`config.mk`:
```
export PLATFORM = ihp-sg13g2
export DESIGN_NAME = or_edge_counter
export DESIGN_NICKNAME = d
export VERILOG_FILES = /design/src/rtl/or_edge_counter.sv
export SDC_FILE = /design/constraint.sdc
export NUM_CORES = 1
export LEC_CHECK = 0
export BUFFER_PORTS_ARGS = -buffer_cell sg13g2_buf_4
export CAP_MARGIN = 10
export CORE_MARGIN = 20
export CORE_UTILIZATION = 30
export CTS_CLUSTER_SIZE = 6
export DETAILED_ROUTE_END_ITERATION = 10
export GPL_TIMING_DRIVEN = 0
export PLACE_DENSITY = 0.55
export REMOVE_ABC_BUFFERS = 1
export SKIP_CTS_REPAIR_TIMING = 1
export SLEW_MARGIN = 20
export SYNTH_ARGS = -nofsm -noshare
export SYNTH_HDL_FRONTEND = slang
export SYNTH_SLANG_ARGS = --single-unit
```
`constraint.sdc`:
```
create_clock -name clk -period 2 [get_ports clk]
set_clock_uncertainty 0.15 [all_clocks]
set_input_delay 0 -clock clk [delete_from_list [all_inputs] [get_ports clk]]
set_output_delay 0 -clock clk [all_outputs]
set_load 0.01 [all_outputs]
```
`src/rtl/or_edge_counter.sv`:
```
// Rising-edge event counter for the asynchronous OR-gate output: synchroniser,
// edge detector, saturating counter with threshold pulse, and a retriggerable pulse stretcher.
module or_edge_counter #(
    parameter int CNT_W       = 8,
    parameter int STRETCH     = 4,
    parameter int SYNC_STAGES = 2
) (
    input  logic             clk,
    input  logic             rst_n,
    input  logic             o_in,
    input  logic             en,
    input  logic             clr,
    input  logic [CNT_W-1:0] thresh,
    output logic             level,
    output logic             rise,
    output logic [CNT_W-1:0] count,
    output logic             sat,
    output logic             hit,
    output logic             stretch_o
);

    localparam logic [CNT_W-1:0] CNT_MAX   = {CNT_W{1'b1}};
    localparam logic [CNT_W-1:0] CNT_ONE   = CNT_W'(1);
    localparam logic [CNT_W-1:0] CNT_ZERO  = '0;
    localparam logic [7:0]       SCNT_LOAD = 8'(STRETCH - 1);

    typedef enum logic {
        S_IDLE = 1'b0,
        S_HOLD = 1'b1
    } state_t;

    logic [SYNC_STAGES-1:0] r_sync;
    logic                   r_prev;
    logic                   r_rise;
    logic [CNT_W-1:0]       r_count;
    logic                   r_sat;
    logic                   r_hit;
    state_t                 r_state;
    state_t                 w_state_nxt;
    logic [7:0]             r_scnt;
    logic [7:0]             w_scnt_nxt;
    logic                   w_level;
    logic                   w_at_max;
    logic                   w_inc;
    logic [CNT_W-1:0]       w_count_nxt;

    assign w_level = r_sync[SYNC_STAGES-1];

    always_ff @(posedge clk or negedge rst_n) begin
        if (!rst_n) begin
            r_sync <= '0;
            r_prev <= 1'b0;
            r_rise <= 1'b0;
        end else begin
            r_sync <= {r_sync[SYNC_STAGES-2:0], o_in};
            r_prev <= w_level;
            r_rise <= w_level & ~r_prev;
        end
    end

    // Clear wins over a coincident rise; a saturated counter neither wraps nor re-hits.
    assign w_at_max    = (r_count == CNT_MAX);
    assign w_inc       = r_rise & en & ~w_at_max;
    assign w_count_nxt = r_count + CNT_ONE;

    always_ff @(posedge clk or negedge rst_n) begin
        if (!rst_n) begin
            r_count <= '0;
            r_sat   <= 1'b0;
            r_hit   <= 1'b0;
        end else if (clr) begin
            r_count <= '0;
            r_sat   <= 1'b0;
            r_hit   <= 1'b0;
        end else begin
            r_hit <= 1'b0;
            if (w_inc) begin
                r_count <= w_count_nxt;
                r_hit   <= (thresh != CNT_ZERO) && (w_count_nxt == thresh);
                if (w_count_nxt == CNT_MAX) begin
                    r_sat <= 1'b1;
                end
            end
        end
    end

    always_ff @(posedge clk or negedge rst_n) begin
        if (!rst_n) begin
            r_state <= S_IDLE;
            r_scnt  <= '0;
        end else begin
            r_state <= w_state_nxt;
            r_scnt  <= w_scnt_nxt;
        end
    end

    // HOLD lasts scnt+1 cycles after the last load, giving STRETCH high cycles per isolated rise.
    always_comb begin
        w_state_nxt = r_state;
        w_scnt_nxt  = r_scnt;
        case (r_state)
            S_IDLE: begin
                if (r_rise) begin
                    w_state_nxt = S_HOLD;
                    w_scnt_nxt  = SCNT_LOAD;
                end
            end
            S_HOLD: begin
                if (r_rise) begin
                    w_scnt_nxt = SCNT_LOAD;
                end else if (r_scnt != 8'd0) begin
                    w_scnt_nxt = r_scnt - 8'd1;
                end else begin
                    w_state_nxt = S_IDLE;
                end
            end
            default: begin
                w_state_nxt = S_IDLE;
                w_scnt_nxt  = '0;
            end
        endcase
    end

    assign level     = w_level;
    assign rise      = r_rise;
    assign count     = r_count;
    assign sat       = r_sat;
    assign hit       = r_hit;
    assign stretch_o = (r_state == S_HOLD);

endmodule

```
==> results of run 1 <==
-- state kept, by name (all words and copies together) (netlist names) --
name       flops
count          8
hit            1
r_prev         1
sat            1
rise           1
r_sync         2
r_scnt         8
stretch_o      1
-- synthesized netlist by cell type, types with 4 or more instances --
| library cell | number |
|---|---|
| dfrbpq_1 | 23 |
| nor2_1 | 23 |
| o21ai_1 | 8 |
| xnor2_1 | 7 |
| a21oi_1 | 6 |
| nand2_1 | 6 |
| nand3_1 | 6 |
| nand4_1 | 5 |
| nor3_1 | 5 |
| xor2_1 | 5 |
| a22oi_1 | 4 |
| inv_1 | 4 |
| nand2b_1 | 4 |
| nor4_1 | 4 |
-- per-layer routing --
| layer | share of wire | GRT usage | routed length (um) | up-vias |
|---|---|---|---|---|
| Metal1 | - | - | - | 557 |
| Metal2 | 0.58 | 0.0985 | 2300 | 440 |
| Metal3 | 0.42 | 0.0547 | 1670 | 9 |
| Metal4 | 0.0060 | 0 | 24 | 0 |
| Metal5 | 0 | 0 | 0 | - |
-- worst min-delay path by stage --
stage                from         to  slack, ns  cells after the start
global route        rst_n        hit      0.007                      2
finish              rst_n        hit      -0.02                      2
detailed placement   o_in  r_sync[0]      -0.06                      1
CTS                  o_in  r_sync[0]      -0.26                      1
floorplan            o_in  r_sync[0]      -0.12                      0
global placement     o_in  r_sync[0]      -0.06                      1
-- final cells by class --
class / count / area (um^2) / area share
flip-flops and latches: 23 / 1130 / 0.411
multi-input cells: 99 / 1000 / 0.364
repair buffers: 40 / 517 / 0.188
clock buffers: 5 / 72.6 / 0.0265
inverters: 4 / 21.8 / 0.00794
clock inverters: 1 / 5.44 / 0.00198
-- through the flow --
step	setup WS [ns]	cells	utilization	total power, uW	cell area [um^2]
2_1_floorplan	0.762	126	-	864	2150
4_1_cts	0.479	167	0.395	1130	2660
3_5_place_dp	0.503	161	0.383	936	2580
6_report	0.159	172	0.407	1130	2740
5_1_grt	0.0410	172	0.407	1170	2740
3_3_place_gp	0.548	151	0.372	926	2510
-- power groups by stage --
stage / Combinational, uW / Clock [uW] / Sequential (uW)
after floorplan: 116 / 0 / 748
after global placement: 173 / 0 / 753
after detailed placement: 185 / 0 / 751
after CTS: 186 / 198 / 743
after global routing: 209 / 216 / 750
final: 189 / 196 / 744
-- worst register-to-register path, stage delays in order, from the launching register on --
cell           delay, ns
dfrbpq_1            0.21
buf_1               0.17
nand4_1             0.22
o21ai_1             0.36
or3_2               0.20
nor4_1              0.04
dlygate4sd3_1       0.38
-- cells by family (layout without fill, tap and decap cells) --
group | count (synthesis) | count (layout) | synth area share
and+or+nand+nor | 66 | 66 | 0.274
DFF | 23 | 23 | 0.513
AOI/OAI and AO/OA | 18 | 18 | 0.0776
xor gates and xnor gates | 12 | 12 | 0.0793
buffers and inverters | 8 | 50 | 0.0314
muxes | 3 | 3 | 0.0248
-- cell usage in the layout (no fill, tap or decap) --
cell type      count
mux2_1             3
or3_1              2
buf_4             30
dfrbpq_1          23
or4_1              3
and2_1             2
o21ai_1            8
nor3_1             5
nand3b_1           1
dlygate4sd3_1      5
a21oi_1            6
nor2b_1            3
nand4_1            5
xnor2_1            7
a22oi_1            4
buf_1             10
nor4_1             4
nor2_1            23
inv_1              5
nand2_1            6
nand3_1            6
nand2b_1           4
xor2_1             5
and4_1             1
or3_2              1
==> results.sh, run 1 <==
export IMPL_antenna_found_initial=0
export IMPL_ys_seq_area_frac=0.513
export IMPL_power_density_nw_per_um2=411
export IMPL_clock_latency_ns=0.19
export IMPL_crit_family="buffers and inverters"
export IMPL_endpoint_kind="register"
export IMPL_via_count=1006
export IMPL_setup_viol=0
export IMPL_crit_type="register to register"
export IMPL_yosys_warnings=1
export IMPL_numPortBuffers=25
export IMPL_dp_hpwl_um=3200
export IMPL_place_congestion=0.484
export IMPL_drc=0
export IMPL_yosys_top_cells_area="dfrbpq_1 (51%), nor2_1 (7.6%), xnor2_1 (4.6%)"
export IMPL_violations="negative hold slack"
export IMPL_grt_max_degree=9
export IMPL_grt_pass1_wl_um=6450
export IMPL_viasPerCell=5.85
export IMPL_max_clock_freq_ghz=0.543
export IMPL_power_combinational_fraction=0.167
export IMPL_slew_viol_final=0
export IMPL_drv_fanout=0
export IMPL_final_layout_size_suffix_gt1_frac=0.180
export IMPL_htreeDepth=2
export IMPL_synthCells=130
export IMPL_max_slew_margin=0.860
export IMPL_track_usage=0.0369
export IMPL_wl_um=4000
export IMPL_p_sw_frac=0.207
export IMPL_cts_buffers=5
export IMPL_crit_cells=6
export IMPL_p_int_uw=895
export IMPL_die_w_um=126
export IMPL_cp_startpoint="count[1]"
export IMPL_die_h_um=126
export IMPL_core_um2=6740
export IMPL_status="complete, but fails checks"
export IMPL_fin_tns_setup_ns=0
export IMPL_n_fill_cell=417
export IMPL_drtAntennaViolNets=0
export IMPL_min_period_over_period=0.920
export IMPL_diodes=0
export IMPL_io_pins=26
export IMPL_final_nets=186
export IMPL_rows=21
export IMPL_drv_cap=0
export IMPL_rsz0062_at_grt="false"
export IMPL_clock_root_buffer="buf_4"
export IMPL_critPathMaxStageDelay_ns=0.38
export IMPL_hold_violations=1
export IMPL_syn_cell_area_um2=2200
export IMPL_hold_slack_ns=-0.0165
export IMPL_crit_slowest_cell="dlygate4sd3_1"
export IMPL_synth_seq_cells=23
export IMPL_firstDrtPassIters=4
export IMPL_critPathBufInv=2
export IMPL_first_iter_violations=20
export IMPL_crit_end="hit"
export IMPL_critPathArrivalTime_ns=1.77
export IMPL_crit_fanout=8
export IMPL_worst_pin_slew_ns=0.351
export IMPL_rr_endpoint="hit"
export IMPL_num_tap_cells=0
export IMPL_rr_worst_depth=6
export IMPL_avgSynthCellArea_um2=16.9
export IMPL_ir_worst_vdd_mv=2.61
export IMPL_wl_per_cell_um=23.3
export IMPL_start_util=0.326
export IMPL_crit_chain="buf_1, nand4_1, o21ai_1, or3_2, nor4_1, dlygate4sd3_1"
export IMPL_p_leak_uw=0.266
export IMPL_ys_types=25
export IMPL_synth_top_area_share=0.513
export IMPL_hold_path_class="primary input to async pin"
export IMPL_grt_overflow=0
export IMPL_clk_pin_slew_ns=0.04
export IMPL_power_switching_uw=233
export IMPL_ys_flop_type="dfrbpq_1"
export IMPL_r2r_slack_ns=0.16
export IMPL_post_route_min_period_ns=1.84
export IMPL_p_seq_frac=0.659
export IMPL_reg2reg_from="count[1]"
export IMPL_yosysTopAreaCell="dfrbpq_1"
export IMPL_cts_tree="built"
export IMPL_grt_pass1_vias=1071
export IMPL_syn_to_final_growth_pct=25.0
export IMPL_dieArea_um2=15800
export IMPL_clockPowerShare=0.174
export IMPL_clockBufferDepth=2
export IMPL_required_ns=1.93
export IMPL_crit_path_start_kind="register"
export IMPL_cts_sinks=23
(Power assumes the default switching activity.)
==> run 2, diff against run 1 <==
--- a/config.mk
+++ b/config.mk
@@ -7,15 +7,16 @@
 export LEC_CHECK = 0
 export BUFFER_PORTS_ARGS = -buffer_cell sg13g2_buf_4
 export CAP_MARGIN = 10
+export CELL_PAD_IN_SITES_DETAIL_PLACEMENT = 0
+export CELL_PAD_IN_SITES_GLOBAL_PLACEMENT = 1
 export CORE_MARGIN = 20
 export CORE_UTILIZATION = 30
 export CTS_CLUSTER_SIZE = 6
 export DETAILED_ROUTE_END_ITERATION = 10
 export GPL_TIMING_DRIVEN = 0
-export PLACE_DENSITY = 0.55
+export PLACE_DENSITY = 0.65
 export REMOVE_ABC_BUFFERS = 1
 export SKIP_CTS_REPAIR_TIMING = 1
-export SLEW_MARGIN = 20
 export SYNTH_ARGS = -nofsm -noshare
 export SYNTH_HDL_FRONTEND = slang
 export SYNTH_SLANG_ARGS = --single-unit
==> run 2 against run 1 <==
  * Global-route usage about the same
  * Register-to-register slack better by 0.14 ns
  * Utilization up 0.48 points
  * First-iteration DRC count up 80%
  * Total power up 0.63%
  * Die area unchanged
  * Largest power group unchanged
  * Largest cell class unchanged
  * Clock-buffer cell count unchanged
  * The run now ends clean
  * Sequential cell count unchanged
==> results.sh, run 2 (synthesized netlist as in run 1, its figures left out) <==
export IMPL_grt_pass1_vias=1068
export IMPL_layout_common_cells="buf_4 (30), nor2_1 (23), dfrbpq_1 (23)"
export IMPL_diodes=0
export IMPL_fin_tns_setup_ns=0
export IMPL_clock_root_buffer="buf_4"
export IMPL_max_clock_freq_ghz=0.587
export IMPL_busiest_layer="Metal2"
export IMPL_rr_worst_depth=7
export IMPL_rsz0062_at_grt="false"
export IMPL_htreeDepth=2
export IMPL_viasPerCell=6.02
export IMPL_rows=21
export IMPL_wl_metal4_um=57
export IMPL_die_h_um=126
export IMPL_post_route_min_period_ns=1.70
export IMPL_hold_violations=0
export IMPL_final_layout_size_suffix_gt1_frac=0.178
export IMPL_gr_usage_metal2=0.0887
export IMPL_drtAntennaViolNets=0
export IMPL_use_metal4=0
export IMPL_grt_pass1_wl_um=6520
export IMPL_io_pins=26
export IMPL_slew_viol_final=0
export IMPL_rr_endpoint="count[5]"
export IMPL_drc=0
export IMPL_reg2reg_from="count[1]"
export IMPL_core_um2=6740
export IMPL_hp_start="thresh[4]"
export IMPL_drv_fanout=0
export IMPL_cts_buffers=5
export IMPL_clock_latency_ns=0.19
export IMPL_firstDrtPassIters=4
export IMPL_use_metal3=0.0635
export IMPL_final_common_cell="buf_4"
export IMPL_min_path_cells=5
export IMPL_via_count=1047
export IMPL_setup_viol=0
export IMPL_num_tap_cells=0
export IMPL_ir_worst_vdd_mv=2.17
export IMPL_antenna_found_initial=0
export IMPL_status="finished clean"
export IMPL_dp_hpwl_um=3360
export IMPL_wl_metal2_um=2330
export IMPL_power_density_nw_per_um2=409
export IMPL_grt_overflow=0
export IMPL_numPortBuffers=25
export IMPL_required_ns=1.93
export IMPL_r2r_slack_ns=0.30
export IMPL_metal3_length_um=1860
export IMPL_final_nets=188
export IMPL_first_iter_violations=36
export IMPL_worst_slack_ns=0.295
export IMPL_endpoint_kind="register"
export IMPL_critPathArrivalTime_ns=1.64
export IMPL_track_usage=0.0373
export IMPL_drv_cap=0
export IMPL_min_period_over_period=0.852
export IMPL_crit_type="register to register"
export IMPL_start_util=0.326
export IMPL_cts_sinks=23
export IMPL_crit_fanout=8
export IMPL_max_slew_margin=0.843
export IMPL_wl_um=4250
export IMPL_cts_tree="built"
export IMPL_min_to="hit"
export IMPL_clockBufferDepth=2
export IMPL_cp_startpoint="count[1]"
export IMPL_dieArea_um2=15800
export IMPL_clk_pin_slew_ns=0.05
export IMPL_wl_per_cell_um=24.4
export IMPL_place_congestion=0.493
export IMPL_p_leak_uw=0.263
export IMPL_syn_to_final_growth_pct=26.4
export IMPL_die_w_um=126
export IMPL_hold_path_class="primary input to register"
export IMPL_worst_pin_slew_ns=0.393
export IMPL_place_ws_ns=0.453
export IMPL_grt_max_degree=9
export IMPL_crit_path_start_kind="register"
==> run 2: stage by stage <==
stage	total power, uW	hold slack [ns]	std cells	util	instance area [um^2]
2_1_floorplan	864	-0.118	126	-	2150
3_3_place_gp	928	-0.0580	151	0.372	2510
3_5_place_dp	943	-0.0575	161	0.383	2580
4_1_cts	1140	-0.261	167	0.395	2660
5_1_grt	1180	0.0125	174	0.412	2780
6_report	1140	0.00324	174	0.412	2780
==> run 2: report_power, final <==
part	internal [uW]	switching [uW]
clock network	93.7	99.6
logic	98.3	97.9
registers	706	40.7
total	898	238
==> run 2: routing by layer <==
layer	up-vias	part of all wire
Metal2	470	0.55
Metal3	13	0.44
Metal1	564	-
Metal5	-	0
Metal4	0	0.013
==> run 2: layout make-up <==
type	count	area (um^2)
sequential	23	1130
clock inverter	1	5.44
clock buffer	5	72.6
fill	419	3970
inverter	4	21.8
multi-input combinational	99	1000
timing repair buffer	42	550
==> run 2: how the worst max path moves through the flow <==
stage / end / slack, ns / cells past startpoint
5_1_grt: count[5] / 0.21 / 7
3_5_place_dp: count[3] / 0.45 / 6
6_report: count[5] / 0.30 / 7
3_3_place_gp: count[4] / 0.55 / 5
2_1_floorplan: hit / 0.76 / 5
4_1_cts: count[3] / 0.44 / 6
==> run 2: critical path, stage by stage (launching register included) <==
cell and delay, ns:
dfrbpq_1 0.21, buf_1 0.19, nand2_1 0.16, nor3_1 0.29, nand3_1 0.14, o21ai_1 0.06, nor2_1 0.04, dlygate4sd3_1 0.37
==> run 3, diff against run 2 <==
--- a/config.mk
+++ b/config.mk
@@ -9,7 +9,6 @@
 export CAP_MARGIN = 10
 export CELL_PAD_IN_SITES_DETAIL_PLACEMENT = 0
 export CELL_PAD_IN_SITES_GLOBAL_PLACEMENT = 1
-export CORE_MARGIN = 20
 export CORE_UTILIZATION = 30
 export CTS_CLUSTER_SIZE = 6
 export DETAILED_ROUTE_END_ITERATION = 10
==> run 3 against run 2 <==
  * The flow now finishes with violations (negative hold slack)
  * Clock-buffer cell count unchanged
  * Register-to-register slack improved by 0.03 ns
  * Utilization down 2.1 points
  * Via count rose by 2.5%
  * Fmax increased by 1.7%
  * Global-route usage rose by 0.53 points
  * Highest routed layer unchanged
==> results.sh, run 3 (synthesized netlist as in run 1, its figures left out) <==
export IMPL_numPortBuffers=25
export IMPL_worst_pin_slew_ns=0.342
export IMPL_multi_input_comb_area_um2=1000
export IMPL_crit_fanout=8
export IMPL_drv_fanout=0
export IMPL_diodes=0
export IMPL_crit_chain="buf_1, nand3_1, xor2_1, mux2_1, o21ai_1, dlygate4sd3_1, nor4_1"
export IMPL_hold_slack_ns=-0.00950
export IMPL_grt_max_degree=9
export IMPL_grt_pass1_vias=1080
export IMPL_hold_path_class="primary input to register"
export IMPL_final_cells=173
export IMPL_fin_tns_setup_ns=0
export IMPL_setup_viol=0
export IMPL_register_area_um2=1130
export IMPL_max_slew_margin=0.863
export IMPL_htreeDepth=2
export IMPL_dp_cells=161
export IMPL_clockBufferDepth=2
export IMPL_status="complete, but fails checks"
export IMPL_drc=0
export IMPL_via_count=1073
export IMPL_io_pins=26
export IMPL_clk_pin_slew_ns=0.05
export IMPL_cts_tree="built"
export IMPL_crit_path_start_kind="register"
export IMPL_first_iter_violations=45
export IMPL_min_period_over_period=0.838
export IMPL_grt_overflow=0
export IMPL_hold_violations=1
export IMPL_core_um2=7070
export IMPL_wl_um=4390
export IMPL_worst_slack_ns=0.324
export IMPL_endpoint_kind="register"
export IMPL_post_route_min_period_ns=1.68
export IMPL_grt_pass1_wl_um=6780
export IMPL_required_ns=1.91
export IMPL_viasPerCell=6.20
export IMPL_max_clock_freq_ghz=0.597
export IMPL_drtAntennaViolNets=0
export IMPL_syn_to_final_growth_pct=25.7
export IMPL_slew_viol_final=0
export IMPL_start_util=0.311
export IMPL_n_fill_cell=461
export IMPL_track_usage=0.0426
export IMPL_die_w_um=121
export IMPL_clock_latency_ns=0.20
export IMPL_final_common_cell="buf_4"
export IMPL_firstDrtPassIters=4
export IMPL_clock_root_buffer="buf_4"
export IMPL_die_h_um=121
export IMPL_dieArea_um2=14500
export IMPL_cts_sinks=23
export IMPL_layout_common_cells="buf_4 (30), nor2_1 (23), dfrbpq_1 (23)"
export IMPL_final_layout_size_suffix_gt1_frac=0.179
export IMPL_utilization=0.391
export IMPL_cts_buffers=5
export IMPL_crit_slowest_cell="dlygate4sd3_1"
export IMPL_critPathArrivalTime_ns=1.58
export IMPL_rows=22
export IMPL_wl_per_cell_um=25.4
export IMPL_dp_hpwl_um=3360
export IMPL_antenna_found_initial=0
export IMPL_place_ws_ns=0.451
export IMPL_p_leak_uw=0.281
export IMPL_rsz0062_at_grt="false"
export IMPL_power_density_nw_per_um2=414
export IMPL_drv_cap=0
export IMPL_final_nets=187
export IMPL_num_tap_cells=0
export IMPL_crit_type="register to register"
export IMPL_ir_worst_vdd_mv=2.80
export IMPL_place_congestion=0.475
export IMPL_critPathMaxStageDelay_ns=0.39
export IMPL_violations="negative hold slack"
==> run 3: cell types whose count changed in the layout (fill, tap and decap cells not counted) <==
| cell | change |
|---|---|
| dlygate4sd3_1 | -1 |
==> run 3: critical path, delay by kind of cell (launching register included) <==
family	cells	cell delay (ns)
compound gates	1	0.04
xor+xnor	1	0.13
buf+inv	2	0.59
flops	1	0.22
mux	1	0.15
simple gates	2	0.26
==> run 3: layer usage <==
metal | routed length [um] | GRT usage | share of wire | vias to the layer above
Metal3 | 1720 | 0.0626 | 0.39 | 32
Metal5 | 0 | 0 | 0 | -
Metal4 | 255 | 0 | 0.058 | 0
Metal1 | - | - | - | 562
Metal2 | 2410 | 0.114 | 0.55 | 479
==> run 3: where the power goes <==
part	total (uW)	switching (uW)	internal, uW
clock network	201	107	93.9
logic	196	98.6	97.9
registers	746	40.6	705
total	1140	246	897
==> run 3: cell type report <==
type / instances / share of cell area
Timing Repair Buffer: 41 / 0.193
Multi-Input combinational cell: 99 / 0.362
Clock buffer: 5 / 0.0263
Inverter: 4 / 0.00789
Clock inverter: 1 / 0.00197
Sequential cell: 23 / 0.408
==> run 3: worst paths after layout <==
path,to,cells past startpoint,start,slack (ns)
worst max-delay path,hit,7,count[1],0.32
min in group asynchronous,count[3],2,rst_n,0.01
worst min-delay path,hit,5,thresh[4],-0.01
max in group asynchronous,r_scnt[4],3,rst_n,1.37
worst min register to register,r_sync[1],0,r_sync[0],0.05
worst max register to register,hit,7,count[1],0.32
==> run 3: stage by stage <==
step | power, uW | area, um^2
after global routing | 1200 | 2760
after floorplan | 864 | 2150
after global placement | 927 | 2510
after CTS | 1140 | 2660
after detailed placement | 943 | 2580
final | 1140 | 2760
